==> config.mk <==
export PLATFORM = asap7
export DESIGN_NAME = ys_poly_small_inv3
export DESIGN_NICKNAME = d
export VERILOG_FILES = /design/src/rtl/ys_poly_small_inv3.sv
export SDC_FILE = /design/constraint.sdc
export NUM_CORES = 1
export LEC_CHECK = 0
export BUFFER_PORTS_ARGS = -buffer_cell BUFx2_ASAP7_75t_R
export CAP_MARGIN = 10
export CORE_MARGIN = 1
export CORE_UTILIZATION = 30
export CORNER = BC
export DETAILED_ROUTE_END_ITERATION = 10
export SYNTH_ARGS = -nofsm -noshare
export SYNTH_HDL_FRONTEND = slang
export SYNTH_SLANG_ARGS = --single-unit
==> constraint.sdc <==
# times in ps, capacitances in fF
create_clock -name clk -period 1580 [get_ports clk]
set_input_delay 158 -clock clk [delete_from_list [all_inputs] [get_ports clk]]
set_output_delay 158 -clock clk [all_outputs]
set_load 5 [all_outputs]
==> src/rtl/ys_poly_small_inv3.sv <==
// ys_poly_small_inv3: streaming inverse of the mode-3 small-poly transform, 8 lanes per row.
// Optional build macro YS_POLY_SMALL_INV3_PADCLR_EN zeroes the padding lanes of the last row.
`ifndef NTRU_N
`define NTRU_N 509
`endif
`ifndef DW_13
`define DW_13 13
`endif
`ifndef DW_PH
`define DW_PH 52
`endif

module ys_poly_small_inv3_lane #(
  parameter int W = 13
) (
  input  logic [W-1:0] x_i,
  output logic [W-1:0] p_o
);
  // 3 * 2731 == 1 mod 2^13
  localparam logic [W-1:0] INV3 = W'(2731);
  assign p_o = x_i * INV3;
endmodule

module ys_poly_small_inv3 #(
  parameter int N  = `NTRU_N,
  parameter int AW = 7
) (
  input  logic              clk,
  input  logic              rst_n,
  input  logic              start,
  output logic              busy,
  output logic              done,
  output logic              ram1_en,
  output logic [AW-1:0]     ram1_addr,
  input  logic [`DW_PH-1:0] ram1_douta,
  input  logic [`DW_PH-1:0] ram1_doutb,
  output logic              ram2_we,
  output logic [AW-1:0]     ram2_addr,
  output logic [`DW_PH-1:0] ram2_dina,
  output logic [`DW_PH-1:0] ram2_dinb
);
  localparam int L      = 8;
  localparam int W      = `DW_13;
  localparam int R      = (N + 7) / 8;
  localparam int STAGES = 2;
  localparam logic [AW-1:0] LAST = AW'(R - 1);

  typedef enum logic [1:0] {IDLE, RUN, DRAIN, DONE} state_t;

  state_t                  state_q;
  logic                    busy_q, done_q, drain_q;
  logic [STAGES:0]         vld_pipe_q;
  logic [AW-1:0]           raddr_q, a1_q, a2_q;
  logic [L-1:0][W-1:0]     x, p_d, p_q, g_raw, g_out;
  logic [W-1:0]            carry_q;

  assign x = {ram1_doutb, ram1_douta};

  for (genvar k = 0; k < L; k++) begin : g_lane
    ys_poly_small_inv3_lane #(.W(W)) u_lane (.x_i(x[k]), .p_o(p_d[k]));
  end

  // Running prefix within the row, seeded by the previous row's last result.
  always_comb begin
    logic [W-1:0] acc;
    acc   = '0;
    g_raw = '0;
    g_out = '0;
    for (int k = 0; k < L; k++) begin
      acc      = acc + p_q[k];
      g_raw[k] = carry_q - acc;
      g_out[k] = g_raw[k];
`ifdef YS_POLY_SMALL_INV3_PADCLR_EN
      if (int'({a2_q, 3'(k)}) >= N) g_out[k] = '0;
`endif
    end
  end

  always_ff @(posedge clk) begin
    if (!rst_n) begin
      state_q    <= IDLE;
      busy_q     <= 1'b0;
      done_q     <= 1'b0;
      drain_q    <= 1'b0;
      vld_pipe_q <= '0;
      raddr_q    <= '0;
      a1_q       <= '0;
      a2_q       <= '0;
      p_q        <= '0;
      carry_q    <= '0;
    end else begin
      vld_pipe_q[STAGES:1] <= vld_pipe_q[STAGES-1:0];
      a1_q <= raddr_q;
      a2_q <= a1_q;
      if (vld_pipe_q[1]) p_q <= p_d;
      if (vld_pipe_q[2]) carry_q <= g_raw[L-1];
      case (state_q)
        IDLE: if (start) begin
          state_q       <= RUN;
          busy_q        <= 1'b1;
          vld_pipe_q[0] <= 1'b1;
          raddr_q       <= '0;
          carry_q       <= '0;
        end
        RUN: if (raddr_q == LAST) begin
          vld_pipe_q[0] <= 1'b0;
          drain_q       <= 1'b0;
          state_q       <= DRAIN;
        end else begin
          raddr_q <= raddr_q + AW'(1);
        end
        DRAIN: if (drain_q) begin
          state_q <= DONE;
          done_q  <= 1'b1;
        end else begin
          drain_q <= 1'b1;
        end
        DONE: begin
          state_q <= IDLE;
          done_q  <= 1'b0;
          busy_q  <= 1'b0;
        end
        default: state_q <= IDLE;
      endcase
    end
  end

  assign busy      = busy_q;
  assign done      = done_q;
  assign ram1_en   = vld_pipe_q[0];
  assign ram1_addr = raddr_q;
  assign ram2_we   = vld_pipe_q[STAGES];
  assign ram2_addr = a2_q;
  assign ram2_dina = ram2_we ? g_out[3:0] : '0;
  assign ram2_dinb = ram2_we ? g_out[7:4] : '0;
endmodule
* After elaboration in Yosys (flattened, before gate mapping) *
Index checks and enable logic that the tools add are counted.

cells by class
  $add $sub $neg = 16
  $mul = 8
  divide/modulo/power cells = 0
  order comparisons = 0
  equality and inequality tests = 8
  shift-type cells = 0
  mux-type cells = 19
  bitwise operators = 0
  reduce and logical (&&, ||, !) cells = 11

operator list
  operator                                                                number
  13-bit by 12-bit multiplier with 13-bit output (second input constant)  8
  52-bit 2-to-1 mux                                                       2
  13-bit subtractor                                                       8
  13-bit adder                                                            7
  13-bit 2-to-1 mux                                                       3
  7-bit 2-to-1 mux                                                        2
  7-bit one-hot mux with 2 select lines                                   1
  3-bit AND reduction                                                     3
  2-bit inequality test (second input constant)                           4
  1-bit one-hot mux with 2 select lines                                   4
  2-bit one-hot mux with 4 select lines                                   1
  2-bit nonzero test                                                      4
  7-bit by 1-bit adder with 7-bit output (second input constant)          1
  7-bit by 6-bit equality test with 1-bit output (second input constant)  1
  2-bit 2-to-1 mux                                                        3
  2-bit AND reduction                                                     3
  2-bit equality test (second input constant)                             2
  1-bit 2-to-1 mux                                                        3
  2-bit by 1-bit equality test with 1-bit output (second input constant)  1
  2-bit zero test                                                         1

storage, ports and cells
  bits in registers = 146
  latch bits = 0
  RAM bits = 0
  bits in read-only memories = 0
  input port bits = 107
  output and inout bits = 122
  memories = 0

* Logic depth before layout (Yosys ltp) *
Gate-level depths: netlist (run 1).

  depth after elaboration = 11
  gate-level depth with buffers = 42

* Cells and area by module *
A second synthesis (run 1) with hierarchy kept.

second synthesis, totals
  cell total of the unflattened synthesis = 2949
  area, all modules = 366.614 um^2

by module, submodules not included
  module                                           times used  cells an instance  area an instance (um^2)  seq. area each (um^2)
  ys_poly_small_inv3                               1           1598               202.298                  42.574
  ys_poly_small_inv3_lane at g_lane[3].u_lane ...  4           170                20.412                   0.000
  ys_poly_small_inv3_lane at g_lane[0].u_lane ...  2           167                20.558                   0.000
  ys_poly_small_inv3_lane at g_lane[7].u_lane      1           169                20.893                   0.000
  ys_poly_small_inv3_lane at g_lane[2].u_lane      1           168                20.660                   0.000

* Least setup slack after synthesis (run 1) *
Ideal clock, no wire load.

  path type = reg2out
  start point = reg p_q[1] in the netlist's numbering
  end point = out ram2_dinb[51]
  arrival time = 1137.4 ps
  required time = 1422.0 ps
  slack = 284.6 ps
  stages on the path, launching flop included = 36
  buffers on the path = 0
  cell sequence = DFFHQNx1 INVx1 FAx1 FAx1 FAx1 OA211x2 AO21x1 OR2x2 XNOR2x2 XOR2x2 INVx1 FAx1 FAx1 FAx1 XNOR2x2 XNOR2x2 XNOR2x2 INVx1 FAx1 FAx1 INVx1 FAx1 FAx1 INVx1 FAx1 FAx1 INVx1 FAx1 INVx1 MAJx2 MAJx2 XNOR2x2 XNOR2x2 XNOR2x1 XNOR2x2 NOR2x1

on the way
  cells in the longest elaborated chain, start to end = 9

RTL lines
  what                       RTL line  text
  start, declared            54        logic [L-1:0][W-1:0] x, p_d, p_q, g_raw, g_out;
  start signal, assigned     95        if (vld_pipe_q[1]) p_q <= p_d;
  13-bit adder (7 in a row)  70        acc = acc + p_q[k];
  13-bit subtractor          71        g_raw[k] = carry_q - acc;
  52-bit 2-to-1 mux          135       assign ram2_dinb = ram2_we ? g_out[7:4] : '0;
  end, declared              40        output logic [`DW_PH-1:0] ram2_dinb

Every way passes these cells.

* Worst setup path in the final report (run 1) *
Same ends and word-level chain as after synthesis.

==> results.md, run 1 <==
Timing:
- Between clock sinks in the finished design, the worst skew comes to 13.3 ps.
- The final-report setup violation count is 0.
- The final hold violation count is 0.
- The number of slew-limit violations in the final report is 0.
- The least setup slack across all paths after layout is 114 ps.
- The worst path in the final design needs a cycle of 1466 ps, including I/O delays and setup.
- In this run the tightest slew margin relative to its limit is 31.9%.
- The total negative slack for setup checks is 0 ps.
- Setup repair after global routing left no endpoint under its margin.
- At the pin with the least slew margin, the transition time is 218 ps.
- In the finished design, the share of the clock period the worst path needs comes to 92.8%.
- Static timing analysis puts the maximum clock frequency at 682 MHz.

Yosys:
- Synthesis inferred 146 register bits.
- The fraction of synthesis flops using an asynchronous set or reset pin is 0%.
- Synthesis produced 2814 cells.
- Ranked by total cell area, the synthesized netlist is headed by FAx1, XNOR2x2, DFFHQNx1.
- The mean instance size in the synthesized netlist is 0.121 sq um.
- The area share of fa/ha/maj cells after synthesis is 21.6%.
- FAx1 takes more of the synthesized area than any other cell.
- Of the total synthesized cell area, the portion taken by XOR and XNOR cells is 22.6%.
- After Yosys synthesis, and, or, nand and nor cells account for 19.7% of the synthesized area.
- The synthesized design devotes to its leading area cell type 18.1% of total area.
- The most instantiated flip-flop cell in the synthesis netlist is DFFHQNx1.
- Counting distinct cell types in the post-synthesis netlist gives 50.
- After synthesis, the largest family of logic cells by area is XOR/XNOR gates.
- Sequential cells were found to cover 12.5% of the synthesized design area.
- Yosys instantiated no cell more often than INVx1.
- The cell area that synthesis handed to floorplanning was 340 sq um.
- The compound-gate portion of the synthesized area is 13.3%.
- Sorting the synthesized cells by how often they occur yields INVx1, XNOR2x2, FAx1, AND2x2, NAND2x1.
- The number of nets in the synthesized netlist is 3223.
- For this run, the number of Yosys warnings is 1.

Routing:
- The detail-routed via count per cell is 7.00.
- The number of detailed-routing iterations run before antenna repair is 4.
- In this run, the number of DRC markers left after iteration 0 of detailed routing was 510.
- The count of nets left with antenna violations once routing finished came out at 0.
- Across all layers, the routed design uses 22700 vias.
- After detailed routing, the average wire length per cell comes to 2.52 um.
- The number of DRC violations after detailed routing is 0.
- Wires add up to 8170 um.

Layout:
- The number of antenna cells inserted is 0.
- The share of layout cells above drive strength 1 is 44.3%.
- The summed area of non-filler cells in the final layout is 364 sq um.
- The layout-stage area growth over the synthesis result is 7.15%.
- Cells fill 32.4% of the core in the end.
- The count of nets after finishing is 3325.

Power:
- Of the total power, the clock network draws 11.5%.
- The share of total power dissipated in combinational logic is 78.6%.
- The worst IR drop on VDD is 2.69 mV.
- The switching power summed over all nets is 0.890 mW.
- Net switching is 45.2% of the power.
- The analysis attributes to cell leakage a power of 268 nW.
- The internal power of the cells totals 1.08 mW.
- The power per standard cell area is 5410 nW/um^2.
- The sequential share of power is 9.9%.

Worst setup path:
- At the worst endpoint, the arrival time is 1308 ps.
- The startpoint type of the worst setup path is a flip-flop.
- The worst setup path is captured at an output port.
- Along the worst path, the maximum fanout reaches 7.
- The master of the slowest instance on the critical path is FAx1.
- Data on the critical path is required at its endpoint by 1422 ps.
- Counting cells, the worst reg-to-reg path comes to 35.
- The worst setup path category is flip-flop to output port.
- The highest cell delay on the worst timing path is 120 ps.
- Counting stages on the worst path, the most repeated cell is FAx1.

Placement:
- The setup slack after placement is 196 ps.
- Buffers placed on the I/O ports in this run total 228.
- Summed over all nets, the half-perimeter wirelength after detailed placement is 6900 um.
- The cell area after placement is 355 sq um.
- The routability congestion estimate from global placement is 0.594.

Floorplan:
- The initial utilization of the core area, before any placement, comes to 30.2%.
- The floorplan has 124 rows.
- The number of ports placed on the die boundary is 229.
- The die extent in y is 35.7 um.
- The core box area is 1130 sq um.
- The die extent in x is 35.7 um.
- The die covers 1270 sq um.

Status:
- The run finished with clean final reports.

Clock network:
- Clock tree synthesis found a total of 146 sinks.
- The clock-pin slew on the worst setup and hold paths is 14 ps.
- Counting the buffers created by CTS gives 17.
- Buffers added to address setup during post-CTS repair amount to 0.
- The H-tree depth reported by CTS is 4.
- The clock latency at the later pin of the worst-skew pair is 79 ps.
- The count of instances resized after the clock tree is built is 0.
- The cell chosen for the clock root is BUFx8.
- In this run the deepest clock path goes through 2 buffers.
- Hold repair after CTS inserted 0 buffers.
- The clock tree from TritonCTS is built.

Hold path:
- The class of the worst hold path is flip-flop to flip-flop.
- Counting instances, the worst hold path has a depth of 2.

Global routing:
- The pin count of the biggest net entering global routing is 78.
- The global router's overall resource usage is 7.75%.
- The first global-routing pass estimated 12100 um of wire.
- The number of global-route vias before repair is 20900.
- The global route total overflow is 0.

Flow run:
- The count of max-cap constraint violations is 0.
## layer usage
metal / routed length [um] / up-vias / global-route usage [%]
M1: - / 8308 / -
M2: 2950 / 13000 / 16.7
M3: 4190 / 1130 / 16.5
M4: 728 / 216 / 2.46
M5: 292 / 4 / 1.88
M6: 3 / 0 / 0
M7: 0 / - / 0
## power groups by stage
stage | clock, mW | sequential, mW | combinational, mW
final | 0.226 | 0.195 | 1.55
after global routing | 0.232 | 0.197 | 1.62
after CTS | 0.226 | 0.195 | 1.56
after detailed placement | 0 | 0.200 | 1.56
after global placement | 0 | 0.200 | 1.55
after floorplan | 0 | 0.184 | 1.42
## critical path: cells and delay by family (launching register included)
kind / cells / cell delay (ps)
fa+ha+maj: 15 / 719
xor+xnor: 9 / 216
buf+inv: 8 / 141
compound gates: 2 / 64
flops: 1 / 57
simple gates: 2 / 26
## final timing paths
path,start,end,slack [ps]
hold reg to reg,a1_q[2],ram2_addr[2],36
setup reg to reg,p_q[1],carry_q[12],351
setup / recovery,p_q[1],ram2_dinb[51],114
hold / removal,a1_q[2],ram2_addr[2],36
## logic make-up after synthesis
logic type | after synthesis
AO/OA/AOI/OAI | 371
XOR/XNOR | 479
adder cells (fa/ha/maj) | 391
buffers and inverters | 685
flip-flops | 146
AND/OR/NAND/NOR | 742
## sequential cells by signal, summed over array words and instances (netlist names)
signal / count
p_q: 104
carry_q: 13
a1_q: 7
ram1_addr: 7
ram2_addr: 7
vld_pipe_q: 3
state_q: 2
busy: 1
done: 1
drain_q: 1
## placed cells by master (no fill, tap or decap), drive strengths merged, types with 11 or more instances in the layout
master  instances
NAND2         167
OAI22          18
OA21           57
XOR2          139
FA            302
BUF           254
DFFHQN        146
AO21           72
OA211         101
OR2            24
XNOR2         340
AND3          108
MAJ            89
OR3            36
AO221          11
AND2          241
OR4            28
OAI21          23
INV           540
AND4           13
NOR2          105
AOI21          37
## area by class of cell
class | instances | area [sq um]
Fill cell | 5368 | 762
Multi-Input combinational cell | 1983 | 262
Sequential cell | 146 | 42.6
Inverter | 535 | 23.5
Timing Repair Buffer | 233 | 17.1
Tap cell | 311 | 9.07
Clock buffer | 21 | 7.06
Clock inverter | 11 | 2.77
## through the flow
step	total power, mW	hold WS (ps)	cells
after floorplan	1.60	34.3	2814
after global placement	1.75	35.5	3208
after detailed placement	1.76	36.0	3208
after CTS	1.98	36.3	3240
after global routing	2.04	37.8	3240
final	1.97	36.1	3240
Note: power is estimated with default switching activity, not from simulation.
==> inputs of run 2 (changes only) <==
--- a/config.mk
+++ b/config.mk
@@ -11,6 +11,9 @@
 export CORE_UTILIZATION = 30
 export CORNER = BC
 export DETAILED_ROUTE_END_ITERATION = 10
+export GPL_TIMING_DRIVEN = 1
 export SYNTH_ARGS = -nofsm -noshare
 export SYNTH_HDL_FRONTEND = slang
+export SYNTH_HIERARCHICAL = 1
+export SYNTH_MINIMUM_KEEP_SIZE = 0
 export SYNTH_SLANG_ARGS = --single-unit
==> run 2 against run 1 <==
Area after synthesis increased by 7.8%. Critical path depth decreased by 1. Routed wire length is 3.8% higher. Final area grew 5.9%. Global-route usage fell by 0.22 points. Largest cell class unchanged. Maximum frequency grew 5.2%. First-iteration DRC count is 3.7% higher.
==> results.md, run 2 <==
Status:
- The flow ran to the end, and the final reports show no timing, DRC or antenna violations.

Yosys:
- The synthesized netlist devotes 19.9% of its cell area to simple gates.
- For this run, the leading register cell type out of synthesis is DFFHQNx1.
- The fraction of synthesis flops using an asynchronous set or reset pin is 0%.
- The number of distinct library cells after synthesis is 52.
- The cell type with the highest aggregate area in the netlist is XNOR2x2.
- The synthesized netlist devotes 13.8% of its cell area to compound gates.
- Yosys instantiated no cell more often than INVx1.
- Ranked by total cell area, the synthesized netlist is headed by XNOR2x2, FAx1, DFFHQNx1.
- The number of nets in the synthesized netlist is 3319.
- After synthesis, the largest family of logic cells by area is XOR/XNOR gates.
- The post-synthesis instance total is 2949.
- After Yosys synthesis, XOR and XNOR cells account for 25.3% of the synthesized area.
- The synthesized netlist devotes 20.2% of its cell area to adder and majority cells.
- The synthesized netlist occupies a cell area of 367 sq um.
- The number of synthesized register bits is 146.
- Ranked by instance count, the synthesized netlist is headed by INVx1, XNOR2x2, AND2x2, FAx1, XOR2x2.
- Summed over its instances, the top area cell type makes up 15.5% of the synthesized netlist area.
- The sequential share of the synthesized area is 11.6%.
- Dividing the synthesized area by the synthesized cell count gives 0.124 sq um.
- During synthesis, Yosys emitted a total of 40 warnings.

Hold path:
- In this run the most critical hold path is launched from a1_q[4].
- The class of the worst hold path is flip-flop to flip-flop.

Worst setup path:
- Counting stages on the worst path, the most repeated cell is FAx1.
- The startpoint type of the worst setup path is a flip-flop.
- The largest single stage delay on the critical path is 100 ps.
- Tracing the worst setup path back leads to its startpoint at p_q[1].
- The master of the slowest instance on the critical path is FAx1.
- The kind of end point of the critical path is an output port.
- The worst register-to-register path begins at p_q[1].
- The kind of cell with the highest combined delay along the critical path is adder cells.
- The critical path is of the flip-flop to output port type.
- The highest fanout seen on the critical path is 6.
- Data on the critical path arrives at its endpoint at 1235 ps.
- The combined buffer and inverter count along the critical path is 8.
- STA puts the critical path data required time at 1422 ps.

Power:
- Across the VDD grid, the largest voltage drop is 2.41 mV.
- Summed over all cells, the static leakage comes to 294 nW.
- For this design the ratio of total power to cell area is 5100 nW/um^2.
- The total power draw is 1.97 mW.

Placement:
- Routability-driven placement finished with a final weighted congestion of 0.586.
- In this run the tool buffered the top-level ports with 228 buffer cells.
- The number of instances in the placed design is 3345.
- Detailed placement finished with a half-perimeter wire length of 7160 um.

Layout:
- In the final layout, the registers with the most flip-flops are p_q: 104 flops, carry_q: 13 flops.
- At the end of the flow, the number of nets in the layout was 3411.
- 0 antenna diodes ended up in the layout.
- The register with the most flip-flops is p_q.
- The share of layout cells above drive strength 1 is 51.3%.
- Once layout is complete, the utilization of the core stands at 31.8%.
- The library cell used most frequently in the layout, excluding fill and tap cells, is INVx1.
- Excluding fillers, the count of instances in the completed layout stands at 3375.
- Leaving out fill and tap cells, the most frequent cells in the layout are INVx1, XNOR2x2, AND2x2, FAx1, BUFx2.
- The layout-stage area growth over the synthesis result is 5.24%.
- The flip-flop count of the largest register, all copies and words added is 104.

Timing:
- The tightest hold path in the finished design has a slack of 38.3 ps.
- Timing would allow up to 718 MHz.
- For the pin with the worst max-slew slack, the measured transition is 218 ps.
- Setup repair after global routing left no endpoint under its margin.
- The headroom to the max-slew limit is 31.9%.
- The largest clock skew in the final design is 14.6 ps.
- The final hold violation count is 0.
- The total negative slack for setup checks is 0 ps.
- The number of slew-limit violations in the final report is 0.
- The period utilization is 88.2%.
- Setup violations remaining at the end of the flow were counted as 0.
- The worst path needs 1393 ps of the cycle, external delays included.

Routing:
- The first TritonRoute pass finished after 6 iterations.
- The number of DRC violations after detailed routing is 0.
- The remaining number of nets flagged by the antenna check after routing is 0.
- The detail-routed via count per cell is 7.15.
- Wires add up to 8480 um.
- The total number of vias is 24100.
- The number of violations reported at the end of detailed-routing iteration 0 is 529.
- The routed length per placed instance is 2.51 um.

Floorplan:
- During I/O placement, the number of pins put on the boundary was 229.
- Once the floorplan was initialized, standard cells occupied 30.2% of the core.
- The floorplan step defined a die boundary enclosing 1370 sq um.
- The die is 37.0 um wide.
- The die is 37.0 um tall.
- The floorplan step defined a core boundary enclosing 1220 sq um.
- The row count is 129.

Clock network:
- The clock-pin slew on the worst setup and hold paths is 10 ps.
- The count of instances resized after the clock tree is built is 0.
- The clock tree synthesis step divided the H-tree into 4 levels.
- Counting along the longest clock path gives a buffer depth of 2.
- The clock tree from TritonCTS is built.
- The tree built by TritonCTS fans out to 146 sinks.
- The clock latency at the later pin of the worst-skew pair is 71 ps.
- Buffers inserted to repair hold after CTS numbered 0.
- The total clock buffers created by CTS is 17.
- The cell chosen for the clock root is BUFx8.
- The post-CTS setup repair buffer count is 0.

Flow run:
- The tool flagged a number of max-cap violations equal to 0.

Global routing:
- The global route total overflow is 0.
- The global-route wire length before repair is 12800 um.
- The number of global-route vias before repair was 22600.
- The pin count of the biggest net entering global routing is 80.
- Global routing consumed, over all layers together, 7.53% of the routing resources.
[run 2: through the flow]
stage / setup WS, ps / area, sq um
final: 187 / 386
after global routing: 138 / 386
after CTS: 184 / 386
after detailed placement: 260 / 379
after global placement: 262 / 379
after floorplan: 365 / 367
[run 2: area by class of cell]
cell class / instances / area [sq um]
clock inverters: 10 / 1.12
repair buffers: 234 / 17.1
inverters: 434 / 19.1
multi-input cells: 2208 / 290
well taps: 323 / 9.42
clock buffers: 20 / 6.05
flip-flops and latches: 146 / 42.6
fillers: 5741 / 829
[run 2: worst paths after layout]
kind	end	slack (ps)	depth (start not counted)
worst max register to register	carry_q[12]	423	34
worst max-delay path	ram2_dinb[51]	187	35
worst min-delay path	ram2_addr[4]	38	2
worst min register to register	ram2_addr[4]	38	2
[run 2: cell families (layout without fill, tap and decap cells)]
| logic type | after synthesis | count (layout) |
|---|---|---|
| simple gates | 800 | 800 |
| buf+inv | 595 | 698 |
| xor+xnor | 573 | 573 |
| fa+ha+maj | 418 | 418 |
| compound gates | 417 | 417 |
| flops | 146 | 146 |
[run 2: worst reg2reg max path: cells and delay by family, from the launching register on]
kind	cells	stage delay, ps
buffers and inverters	7	136
AO/OA/AOI/OAI	3	65
AND/OR/NAND/NOR	5	127
flip-flops	1	54
adder cells (fa/ha/maj)	15	669
XOR/XNOR	4	87
[run 2: per-layer routing]
layer / vias up / global-route usage (%) / wire (um)
M7: - / 0 / 0
M6: 0 / 0 / 0
M5: 2 / 1.56 / 246
M4: 185 / 1.78 / 570
M3: 1032 / 16.4 / 4470
M2: 14000 / 16.5 / 3190
M1: 8951 / - / -
[run 2: power breakdown]
part           internal (mW)  leakage (nW)  switching, mW
logic                  0.846           263          0.752
registers              0.158          24.0         0.0239
clock network          0.115          6.79         0.0710
total                   1.12           294          0.847
